### src/rtl/dma_csr_responder.sv
// rtl/dma_csr_responder.sv - DMA CSR register block with beat-level transfer engine
module dma_csr_responder #(
    parameter int DATA_WIDTH = 32,
    parameter int ADDR_WIDTH = 8,
    parameter int BEAT_BYTES = 4
) (
    input  logic                  clk,
    input  logic                  rst_n,
    input  logic                  wr_en,
    input  logic                  rd_en,
    input  logic [DATA_WIDTH-1:0] wdata,
    input  logic [ADDR_WIDTH-1:0] addr,
    output logic [DATA_WIDTH-1:0] rdata,
    output logic                  xfer_req,
    output logic [DATA_WIDTH-1:0] xfer_src,
    output logic [DATA_WIDTH-1:0] xfer_dst,
    input  logic                  xfer_ack,
    output logic                  irq
);

    typedef enum logic {ST_IDLE, ST_RUN} state_t;

    localparam logic [ADDR_WIDTH-1:0] A_CTRL   = ADDR_WIDTH'(8'h00);
    localparam logic [ADDR_WIDTH-1:0] A_SRC    = ADDR_WIDTH'(8'h04);
    localparam logic [ADDR_WIDTH-1:0] A_DST    = ADDR_WIDTH'(8'h08);
    localparam logic [ADDR_WIDTH-1:0] A_LEN    = ADDR_WIDTH'(8'h0C);
    localparam logic [ADDR_WIDTH-1:0] A_STATUS = ADDR_WIDTH'(8'h10);
    localparam logic [ADDR_WIDTH-1:0] A_CNT    = ADDR_WIDTH'(8'h14);

    localparam logic [DATA_WIDTH-1:0] ALIGN_MASK = DATA_WIDTH'(BEAT_BYTES - 1);
    localparam logic [DATA_WIDTH-1:0] BEAT_INC   = DATA_WIDTH'(BEAT_BYTES);
    localparam logic [15:0]           BEAT16     = 16'(BEAT_BYTES);

    state_t                state_q, state_d;
    logic                  int_en_q, int_en_d;
    logic [DATA_WIDTH-1:0] src_q, src_d;
    logic [DATA_WIDTH-1:0] dst_q, dst_d;
    logic [15:0]           len_q, len_d;
    logic                  done_q, done_d;
    logic                  err_q, err_d;
    logic [15:0]           rem_q, rem_d;
    logic [DATA_WIDTH-1:0] cnt_q, cnt_d;
    logic [DATA_WIDTH-1:0] cur_src_q, cur_src_d;
    logic [DATA_WIDTH-1:0] cur_dst_q, cur_dst_d;
    logic [DATA_WIDTH-1:0] rdata_q, rdata_d;

    logic                  busy, beat, last_beat, start_req, abort_req, misaligned;
    logic                  wr_ctrl, wr_stat, set_done, set_err;
    logic [DATA_WIDTH-1:0] rd_val;

    always_comb begin
        state_d   = state_q;
        int_en_d  = int_en_q;
        src_d     = src_q;
        dst_d     = dst_q;
        len_d     = len_q;
        rem_d     = rem_q;
        cnt_d     = cnt_q;
        cur_src_d = cur_src_q;
        cur_dst_d = cur_dst_q;
        set_done  = 1'b0;
        set_err   = 1'b0;
        last_beat = 1'b0;

        busy       = (state_q == ST_RUN);
        beat       = busy && xfer_ack;
        wr_ctrl    = wr_en && (addr == A_CTRL);
        wr_stat    = wr_en && (addr == A_STATUS);
        start_req  = wr_ctrl && wdata[0] && !busy;
        abort_req  = wr_ctrl && wdata[2] && busy;
        misaligned = ((src_q & ALIGN_MASK) != '0) || ((dst_q & ALIGN_MASK) != '0);

        // An ack coincident with ABORT still retires its beat before the engine stops
        if (beat) begin
            if (rem_q > BEAT16) begin
                rem_d = rem_q - BEAT16;
            end else begin
                rem_d     = 16'd0;
                last_beat = 1'b1;
            end
            cur_src_d = cur_src_q + BEAT_INC;
            cur_dst_d = cur_dst_q + BEAT_INC;
        end

        if (abort_req) begin
            state_d = ST_IDLE;
            set_err = 1'b1;
        end else if (last_beat) begin
            state_d  = ST_IDLE;
            set_done = 1'b1;
            cnt_d    = cnt_q + 1'b1;
        end

        if (start_req) begin
            if (len_q == 16'd0 || misaligned) begin
                set_err = 1'b1;
            end else begin
                state_d   = ST_RUN;
                rem_d     = len_q;
                cur_src_d = src_q;
                cur_dst_d = dst_q;
            end
        end

        if (wr_ctrl) int_en_d = wdata[1];
        if (wr_en && !busy && addr == A_SRC) src_d = wdata;
        if (wr_en && !busy && addr == A_DST) dst_d = wdata;
        if (wr_en && !busy && addr == A_LEN) len_d = wdata[15:0];

        // Engine set wins over a same-cycle W1C
        done_d = (done_q & ~(wr_stat & wdata[1])) | set_done;
        err_d  = (err_q  & ~(wr_stat & wdata[2])) | set_err;

        case (addr)
            A_CTRL:   rd_val = DATA_WIDTH'({int_en_q, 1'b0});
            A_SRC:    rd_val = src_q;
            A_DST:    rd_val = dst_q;
            A_LEN:    rd_val = DATA_WIDTH'(len_q);
            A_STATUS: rd_val = DATA_WIDTH'({rem_q, 13'd0, err_q, done_q, busy});
            A_CNT:    rd_val = cnt_q;
            default:  rd_val = '0;
        endcase
        rdata_d = rd_en ? rd_val : rdata_q;
    end

    always_ff @(posedge clk or negedge rst_n) begin
        if (!rst_n) begin
            state_q   <= ST_IDLE;
            int_en_q  <= 1'b0;
            src_q     <= '0;
            dst_q     <= '0;
            len_q     <= '0;
            done_q    <= 1'b0;
            err_q     <= 1'b0;
            rem_q     <= '0;
            cnt_q     <= '0;
            cur_src_q <= '0;
            cur_dst_q <= '0;
            rdata_q   <= '0;
        end else begin
            state_q   <= state_d;
            int_en_q  <= int_en_d;
            src_q     <= src_d;
            dst_q     <= dst_d;
            len_q     <= len_d;
            done_q    <= done_d;
            err_q     <= err_d;
            rem_q     <= rem_d;
            cnt_q     <= cnt_d;
            cur_src_q <= cur_src_d;
            cur_dst_q <= cur_dst_d;
            rdata_q   <= rdata_d;
        end
    end

    assign rdata    = rdata_q;
    assign xfer_req = (state_q == ST_RUN);
    assign xfer_src = cur_src_q;
    assign xfer_dst = cur_dst_q;
    assign irq      = int_en_q & (done_q | err_q);

endmodule

### config.mk
export PLATFORM = asap7
export DESIGN_NAME = dma_csr_responder
export DESIGN_NICKNAME = d
export VERILOG_FILES = /design/src/rtl/dma_csr_responder.sv
export SDC_FILE = /design/constraint.sdc
export NUM_CORES = 1
export LEC_CHECK = 0
export BUFFER_PORTS_ARGS = -buffer_cell BUFx2_ASAP7_75t_R
export CAP_MARGIN = 20
export CORE_MARGIN = 1.5
export CORE_UTILIZATION = 40
export CORNER = TC
export CTS_CLUSTER_SIZE = 25
export DETAILED_ROUTE_END_ITERATION = 12
export SLEW_MARGIN = 20
export SYNTH_ARGS = -nofsm -noshare
export SYNTH_HDL_FRONTEND = slang
export SYNTH_SLANG_ARGS = --single-unit
### constraint.sdc
# times in ps, capacitances in fF
create_clock -name clk -period 350 [get_ports clk]
set_input_delay 70 -clock clk [delete_from_list [all_inputs] [get_ports clk]]
set_output_delay 70 -clock clk [all_outputs]
set_load 1 [all_outputs]
==> key figures, run 1 <==
Worst setup path
  – Worst endpoint required time: 431 ps
  – CP peak stage delay: 83 ps
  – Setup slack, reg-to-reg: roughly 13 ps
  – Critical path buffers and inverters: 0
  – Worst setup path end: xfer_src[25]$_DFF_PN0_
  – RR Startpoint: xfer_src[10]$_DFF_PN0_
  – CP startpoint: xfer_src[10]$_DFF_PN0_
  – Cell Chain, Critical Path: OR4x1 -> OR5x2 -> OR5x1 -> XNOR2x2 -> AO21x1
  – CP Launch Type: flop
  – Reg-to-reg endpoint: xfer_src[25]$_DFF_PN0_
  – Crit end category: flop
  – CP Class: flop to flop
  – CP Max Fanout: 14
  – Cell family with most CP delay: simple AND/OR/NAND/NOR gates
  – Critical-path top delay cell: OR5x2
  – Critical Path AT: 418 ps
  – Crit path depth: 5
  – R2R cell count: 5

Cells and area
  – N_diodes: 0
  – Fillers: 2,270
  – Share of layout cells above drive strength 1: between 30% and 40%
  – Final core occ: 49.4%
  – Final instance area: approximately 220 um^2
  – Most frequent cells in the layout: DFFASRHQNx1, TIEHIx1, BUFx2
  – Area Growth Syn to Fin: 21.6%
  – Nets: 1,665

Timing
  – Setup TNS: 0 ps
  – Final Cycle Share: a little over nine tenths
  – Final Slew Violations: 0
  – Max_slew headroom: 36.9%
  – Worst Max-Slew Pin Slew: 202 ps
  – Final worst slack: about 13 ps
  – Clock skew: 7.12 ps
  – Minimum clock period: ~340 ps
  – Fmax: between 2000 and 3000 MHz
  – Final setup viols: 0
  – Final Hold Violating Endpoints: 0
  – RSZ-0062 raised after global routing: no

Clocking
  – Root Driver: BUFx4
  – H-tree levels: 1
  – Clock buffer depth: 3
  – CTS tree: done
  – Insertion delay to the later sink of the worst-skew pair: 103 ps
  – Reg clk slew, reported paths: approximately 16 ps
  – CTS Buf Count: 29
  – Total clock sinks: approximately 220

Routing
  – M4 WL: 446 um
  – DRT Pass-1 Iters: 4
  – Routed wire length: 4970 um
  – DRC viols: 0
  – Vias: 13,600
  – Vias per cell: about 7.6
  – Antenna-violating nets left: 0
  – Routed WL per cell: 2.77 um
  – First DRT Iteration DRCs: 360
  – WL M3: 2550 um
  – M2 Wirelength: 1800 um

Pwr
  – Clock Power Share: approximately 43%
  – Leak Pwr: 174 nW
  – Sw frac: 27.1%
  – Worst VDD drop: ~3.3 mV
  – Power share of the combinational group: 12.1%
  – P_int: 1.16 mW
  – Total Power: 1.59 mW
  – Power Density: 7330 mW/mm^2
  – Switching pwr: 429 uW
  – Share of power burned in registers: 45.2%

GRT
  – Global-route usage over all layers: 9.95%
  – Largest net degree at the start of global routing: 87
  – Gr ovfl total: 0
  – First-pass GRT wire length: 7260 um
  – Vias in the first global route: 12,000

Placement
  – Worst slack at placement: -7.80 ps
  – Placed cell area: 206 um^2
  – GPL Wtd Cong: 0.586
  – Port bufs: 138
  – Detailed Place HPWL: 3820 um

Floorplanning
  – Die X: 24.1 um
  – Die area: 580 um^2
  – # IOs: 143
  – Initial core utilization: 40.6%
  – FP Rows: 77
  – Core area: 438 um^2
  – Die Span Y: 24.1 um

Job
  – Max-cap violations: 0

Synth
  – Post-Syn Area per Cell: roughly 0.15 um^2
  – Synth async-reset ratio: 100%
  – Top FF cell, synth: DFFASRHQNx1
  – Mapped Cells: between 1,000 and 1,500
  – Mapped Area: 178 um^2
  – Cell variety after synth: 39
  – Seq cells post-synth: 224
  – Synth warn: 1
  – Sequential share of the synthesized area: 47.7%

Hold path
  – Hold crit path type: input pin to flop

Run status
  – Status: complete, no violations
## metrics by stage
step / instances / hold slack [ps]
after detailed placement: 1705 / 57.9
after floorplan: 1400 / 48.8
final: 1793 / 8.29
after global placement: 1705 / 57.5
after CTS: 1791 / 3.40
after global routing: 1793 / 0.0869
## worst min-delay path by stage
stage / cells after the start / endpoint / slack (ps) / from
6_report: 3 / dst_q[24]$_DFFE_PN0P_ / 8 / wdata[24]
5_1_grt: 3 / src_q[26]$_DFFE_PN0P_ / 0.09 / wdata[26]
4_1_cts: 3 / dst_q[25]$_DFFE_PN0P_ / 3 / wdata[25]
3_5_place_dp: 1 / rdata[0]$_DFFE_PN0P_ / 58 / rdata[0]$_DFFE_PN0P_
3_3_place_gp: 1 / rdata[0]$_DFFE_PN0P_ / 57 / rdata[0]$_DFFE_PN0P_
2_1_floorplan: 0 / cnt_q[0]$_DFFE_PN0P_ / 49 / rst_n
## final cells by class
class	count	area (um^2)	area share, %
Clock buffer	49	7.46	3.45
Clock inverter	1	0.0729	0.0337
Inverter	131	5.76	2.66
Multi-Input combinational cell	745	81.8	37.8
Sequential cell	224	84.9	39.3
Tap cell	154	4.49	2.08
Tie cell	228	9.97	4.61
Timing Repair Buffer	261	21.8	10.1
## cell usage after synthesis (32+ instances only)
cell type    count  area, um^2
OR3x1           36        3.15
DFFASRHQNx1    224        84.9
BUFx2           62        4.52
OA222x2         32        5.60
AOI21x1         41        4.78
XNOR2x2         59        9.46
OR4x1           48        4.90
OA211x2         33        3.85
NOR2x1         135        11.8
AND3x1          33        2.89
AO21x1         131        11.5
INVx1          130        5.69
## cell families after synthesis
logic type | Yosys count | synth area share [%]
AOI/OAI and AO/OA | 295 | 19.0
and+or+nand+nor | 370 | 19.7
xor gates and xnor gates | 80 | 7.29
DFF | 224 | 47.7
buffers and inverters | 203 | 6.26
other | 2 | 0.0492
## layer usage
| metal | part of all wire, % | up-vias | GRT usage (%) |
|---|---|---|---|
| M1 | - | 4775 | - |
| M2 | 36 | 7835 | 23.0 |
| M3 | 51 | 861 | 21.3 |
| M4 | 9.0 | 129 | 1.97 |
| M5 | 3.3 | 2 | 2.05 |
| M6 | 0 | 2 | 0.0105 |
| M7 | 0.080 | - | 0.0768 |
## state kept, by name, summed over array words and instances (netlist names), 16 cells and up
signal,flops
dst_q,32
rem_q,16
len_q,16
xfer_dst,30
src_q,32
rdata,32
xfer_src,30
cnt_q,32
## power by group through the flow
stage | registers [mW] | logic (mW) | clock network [mW]
after global routing | 0.718 | 0.204 | 0.710
after CTS | 0.717 | 0.192 | 0.680
after detailed placement | 0.731 | 0.185 | 0
after global placement | 0.731 | 0.184 | 0
after floorplan | 0.720 | 0.112 | 0
final | 0.716 | 0.192 | 0.677
## timing repair
item                                    CTS  global route
hold buffers                             35             2
endpoints found under the setup margin    1             4
pin swaps                                 0             0
endpoints found under the hold margin   108             3
gates resized for setup                   1             1
setup buffers                             1             0
## worst reg2reg max path, delay by kind of cell (launching register included)
kind	cells	stage delay, ps
flip-flops	1	68
AND/OR/NAND/NOR	3	198
XOR/XNOR	1	31
AO/OA/AOI/OAI	1	18
(Power assumes the default switching activity.)
==> inputs of run 2 (changes only) <==
==> constraint.sdc (replaced) <==
# times in ps, capacitances in fF
create_clock -name clk -period 350 [get_ports clk]
set_input_delay 35 -clock clk [delete_from_list [all_inputs] [get_ports clk]]
set_output_delay 35 -clock clk [all_outputs]
set_load 1 [all_outputs]
==> key figures, run 2 (same netlist as run 1, synthesis figures left out) <==
Run status
  – Status: complete, no violations

Worst setup path
  – RR Startpoint: rem_q[11]$_DFF_PN0_
  – Critical-path top delay cell: DFFASRHQNx1
  – Setup slack, reg-to-reg: 16 ps
  – Worst endpoint required time: 433 ps
  – Worst setup path end: cnt_q[25]$_DFFE_PN0P_
  – CP Launch Type: flop
  – Cell family with most CP delay: simple AND/OR/NAND/NOR gates
  – CP most frequent cell: AND4x1
  – CP Max Fanout: 18
  – Critical path buffers and inverters: 0
  – Cell Chain, Critical Path: AND4x1 -> AND4x1 -> AND4x2 -> AND5x1 -> XNOR2x2
  – Reg-to-reg endpoint: cnt_q[25]$_DFFE_PN0P_
  – CP startpoint: rem_q[11]$_DFF_PN0_
  – R2R cell count: 5
  – Crit path depth: 5
  – Crit end category: flop
  – CP peak stage delay: 71 ps
  – Critical Path AT: 417 ps
  – CP Class: flop to flop

Timing
  – Hold_ws: between 5 and 6 ps
  – Worst Max-Slew Pin Slew: 150 ps
  – Setup TNS: 0 ps
  – Final Slew Violations: 0
  – Final setup viols: 0
  – Max_slew headroom: 53.2%
  – Final Hold Violating Endpoints: 0
  – Final Cycle Share: 95.5%
  – Clock skew: roughly 7 ps
  – Fmax: 2990 MHz
  – Minimum clock period: 334 ps
  – RSZ-0062 raised after global routing: no

Floorplanning
  – Die Span Y: 24.1 um
  – Die area: slightly below 600 um^2
  – Core area: between 400 and 500 um^2
  – Initial core utilization: around two fifths
  – FP Rows: 77
  – Die X: 24.1 um
  – # IOs: 143

Clocking
  – Insertion delay to the later sink of the worst-skew pair: between 100 and 150 ps
  – Postcts setup bufs: 0
  – H-tree levels: 1
  – CTS tree: done
  – Reg clk slew, reported paths: 16 ps
  – Clock buffer depth: 3
  – Root Driver: BUFx4
  – Total clock sinks: 224
  – CTS Buf Count: 28

Pwr
  – Worst VDD drop: 3.57 mV
  – Power Density: 7260 mW/mm^2
  – Total Power: between 1.5 and 2 mW
  – Leak Pwr: 178 nW

Cells and area
  – Most frequent cells in the layout: BUFx2, DFFASRHQNx1, TIEHIx1
  – N_diodes: 0
  – Nets: between 1,500 and 2,000
  – Share of layout cells above drive strength 1: 34.7%
  – Final instance area: roughly 220 um^2
  – Most common cell after layout, fill and taps aside: BUFx2
  – Final Instance Count excl. Fillers: 1,880
  – Area Growth Syn to Fin: 24.8%

Placement
  – Port bufs: 138
  – Inst Count DP: 1,695
  – Detailed Place HPWL: between 3000 and 4000 um
  – Placed cell area: between 200 and 250 um^2
  – GPL Wtd Cong: 0.594

GRT
  – Largest net degree at the start of global routing: 73
  – Gr ovfl total: 0
  – First-pass GRT wire length: 7360 um
  – Global-route usage over all layers: 9.87%
  – Vias in the first global route: 12,800

Job
  – Max-cap violations: 0

Routing
  – Routed WL per cell: 2.59 um
  – Routed wire length: 4880 um
  – Vias per cell: 7.43
  – Antenna-violating nets left: 0
  – Vias: 14,000
  – DRT Pass-1 Iters: 4
  – First DRT Iteration DRCs: roughly 420
  – DRC viols: 0

Hold path
  – Hold crit path type: input pin to flop
run 2: worst register-to-register path, stage by stage, from the launching register on:
cell and delay (ps):
DFFASRHQNx1 71, AND4x1 47, AND4x1 46, AND4x2 68, AND5x1 58, XNOR2x2 26
run 2: power by group:
part / switching, mW / total (mW) / internal, mW
Combinational: 0.109 / 0.215 / 0.106
Clock: 0.278 / 0.684 / 0.406
Sequential: 0.0423 / 0.712 / 0.670
run 2: area by class of cell:
| cell class | count | area, um^2 |
|---|---|---|
| Inverter | 131 | 5.74 |
| Tie cell | 228 | 9.97 |
| Multi-Input combinational cell | 745 | 81.8 |
| Fill cell | 2346 | 216 |
| Clock buffer | 49 | 7.60 |
| Sequential cell | 224 | 84.9 |
| Timing Repair Buffer | 348 | 27.5 |
| Tap cell | 154 | 4.49 |
| Clock inverter | 1 | 0.0729 |
run 2: timing repair:
item                                    4_1_cts  5_1_grt
hold buffers                                134        1
endpoints found under the setup margin        0        1
endpoints found under the hold margin       155        7
run 2: per-stage QoR:
stage | util, % | setup slack (ps)
after floorplan | - | 27.0
after global placement | 46.7 | 15.7
after detailed placement | 46.7 | 14.0
after CTS | 50.7 | 8.41
after global routing | 50.7 | 9.02
final | 50.7 | 15.6
run 2: worst min-delay path by stage:
| stage | startpoint | end | depth (start not counted) |
|---|---|---|---|
| after global placement | rst_n | rdata[3]$_DFFE_PN0P_ | 1 |
| final | wr_en | err_q$_DFF_PN0_ | 6 |
| after detailed placement | rst_n | rdata[1]$_DFFE_PN0P_ | 1 |
| after CTS | rst_n | rdata[10]$_DFFE_PN0P_ | 5 |
| after global routing | wdata[27] | src_q[27]$_DFFE_PN0P_ | 5 |
| after floorplan | rst_n | cnt_q[0]$_DFFE_PN0P_ | 0 |
run 2: layer usage:
layer / routed length, um / part of all wire, % / global-route usage, %
M5: 174 / 3.6 / 2.16
M4: 462 / 9.5 / 2.05
M7: 0 / 0 / 0
M2: 1770 / 36 / 23.1
M3: 2470 / 51 / 20.8
M6: 0 / 0 / 0
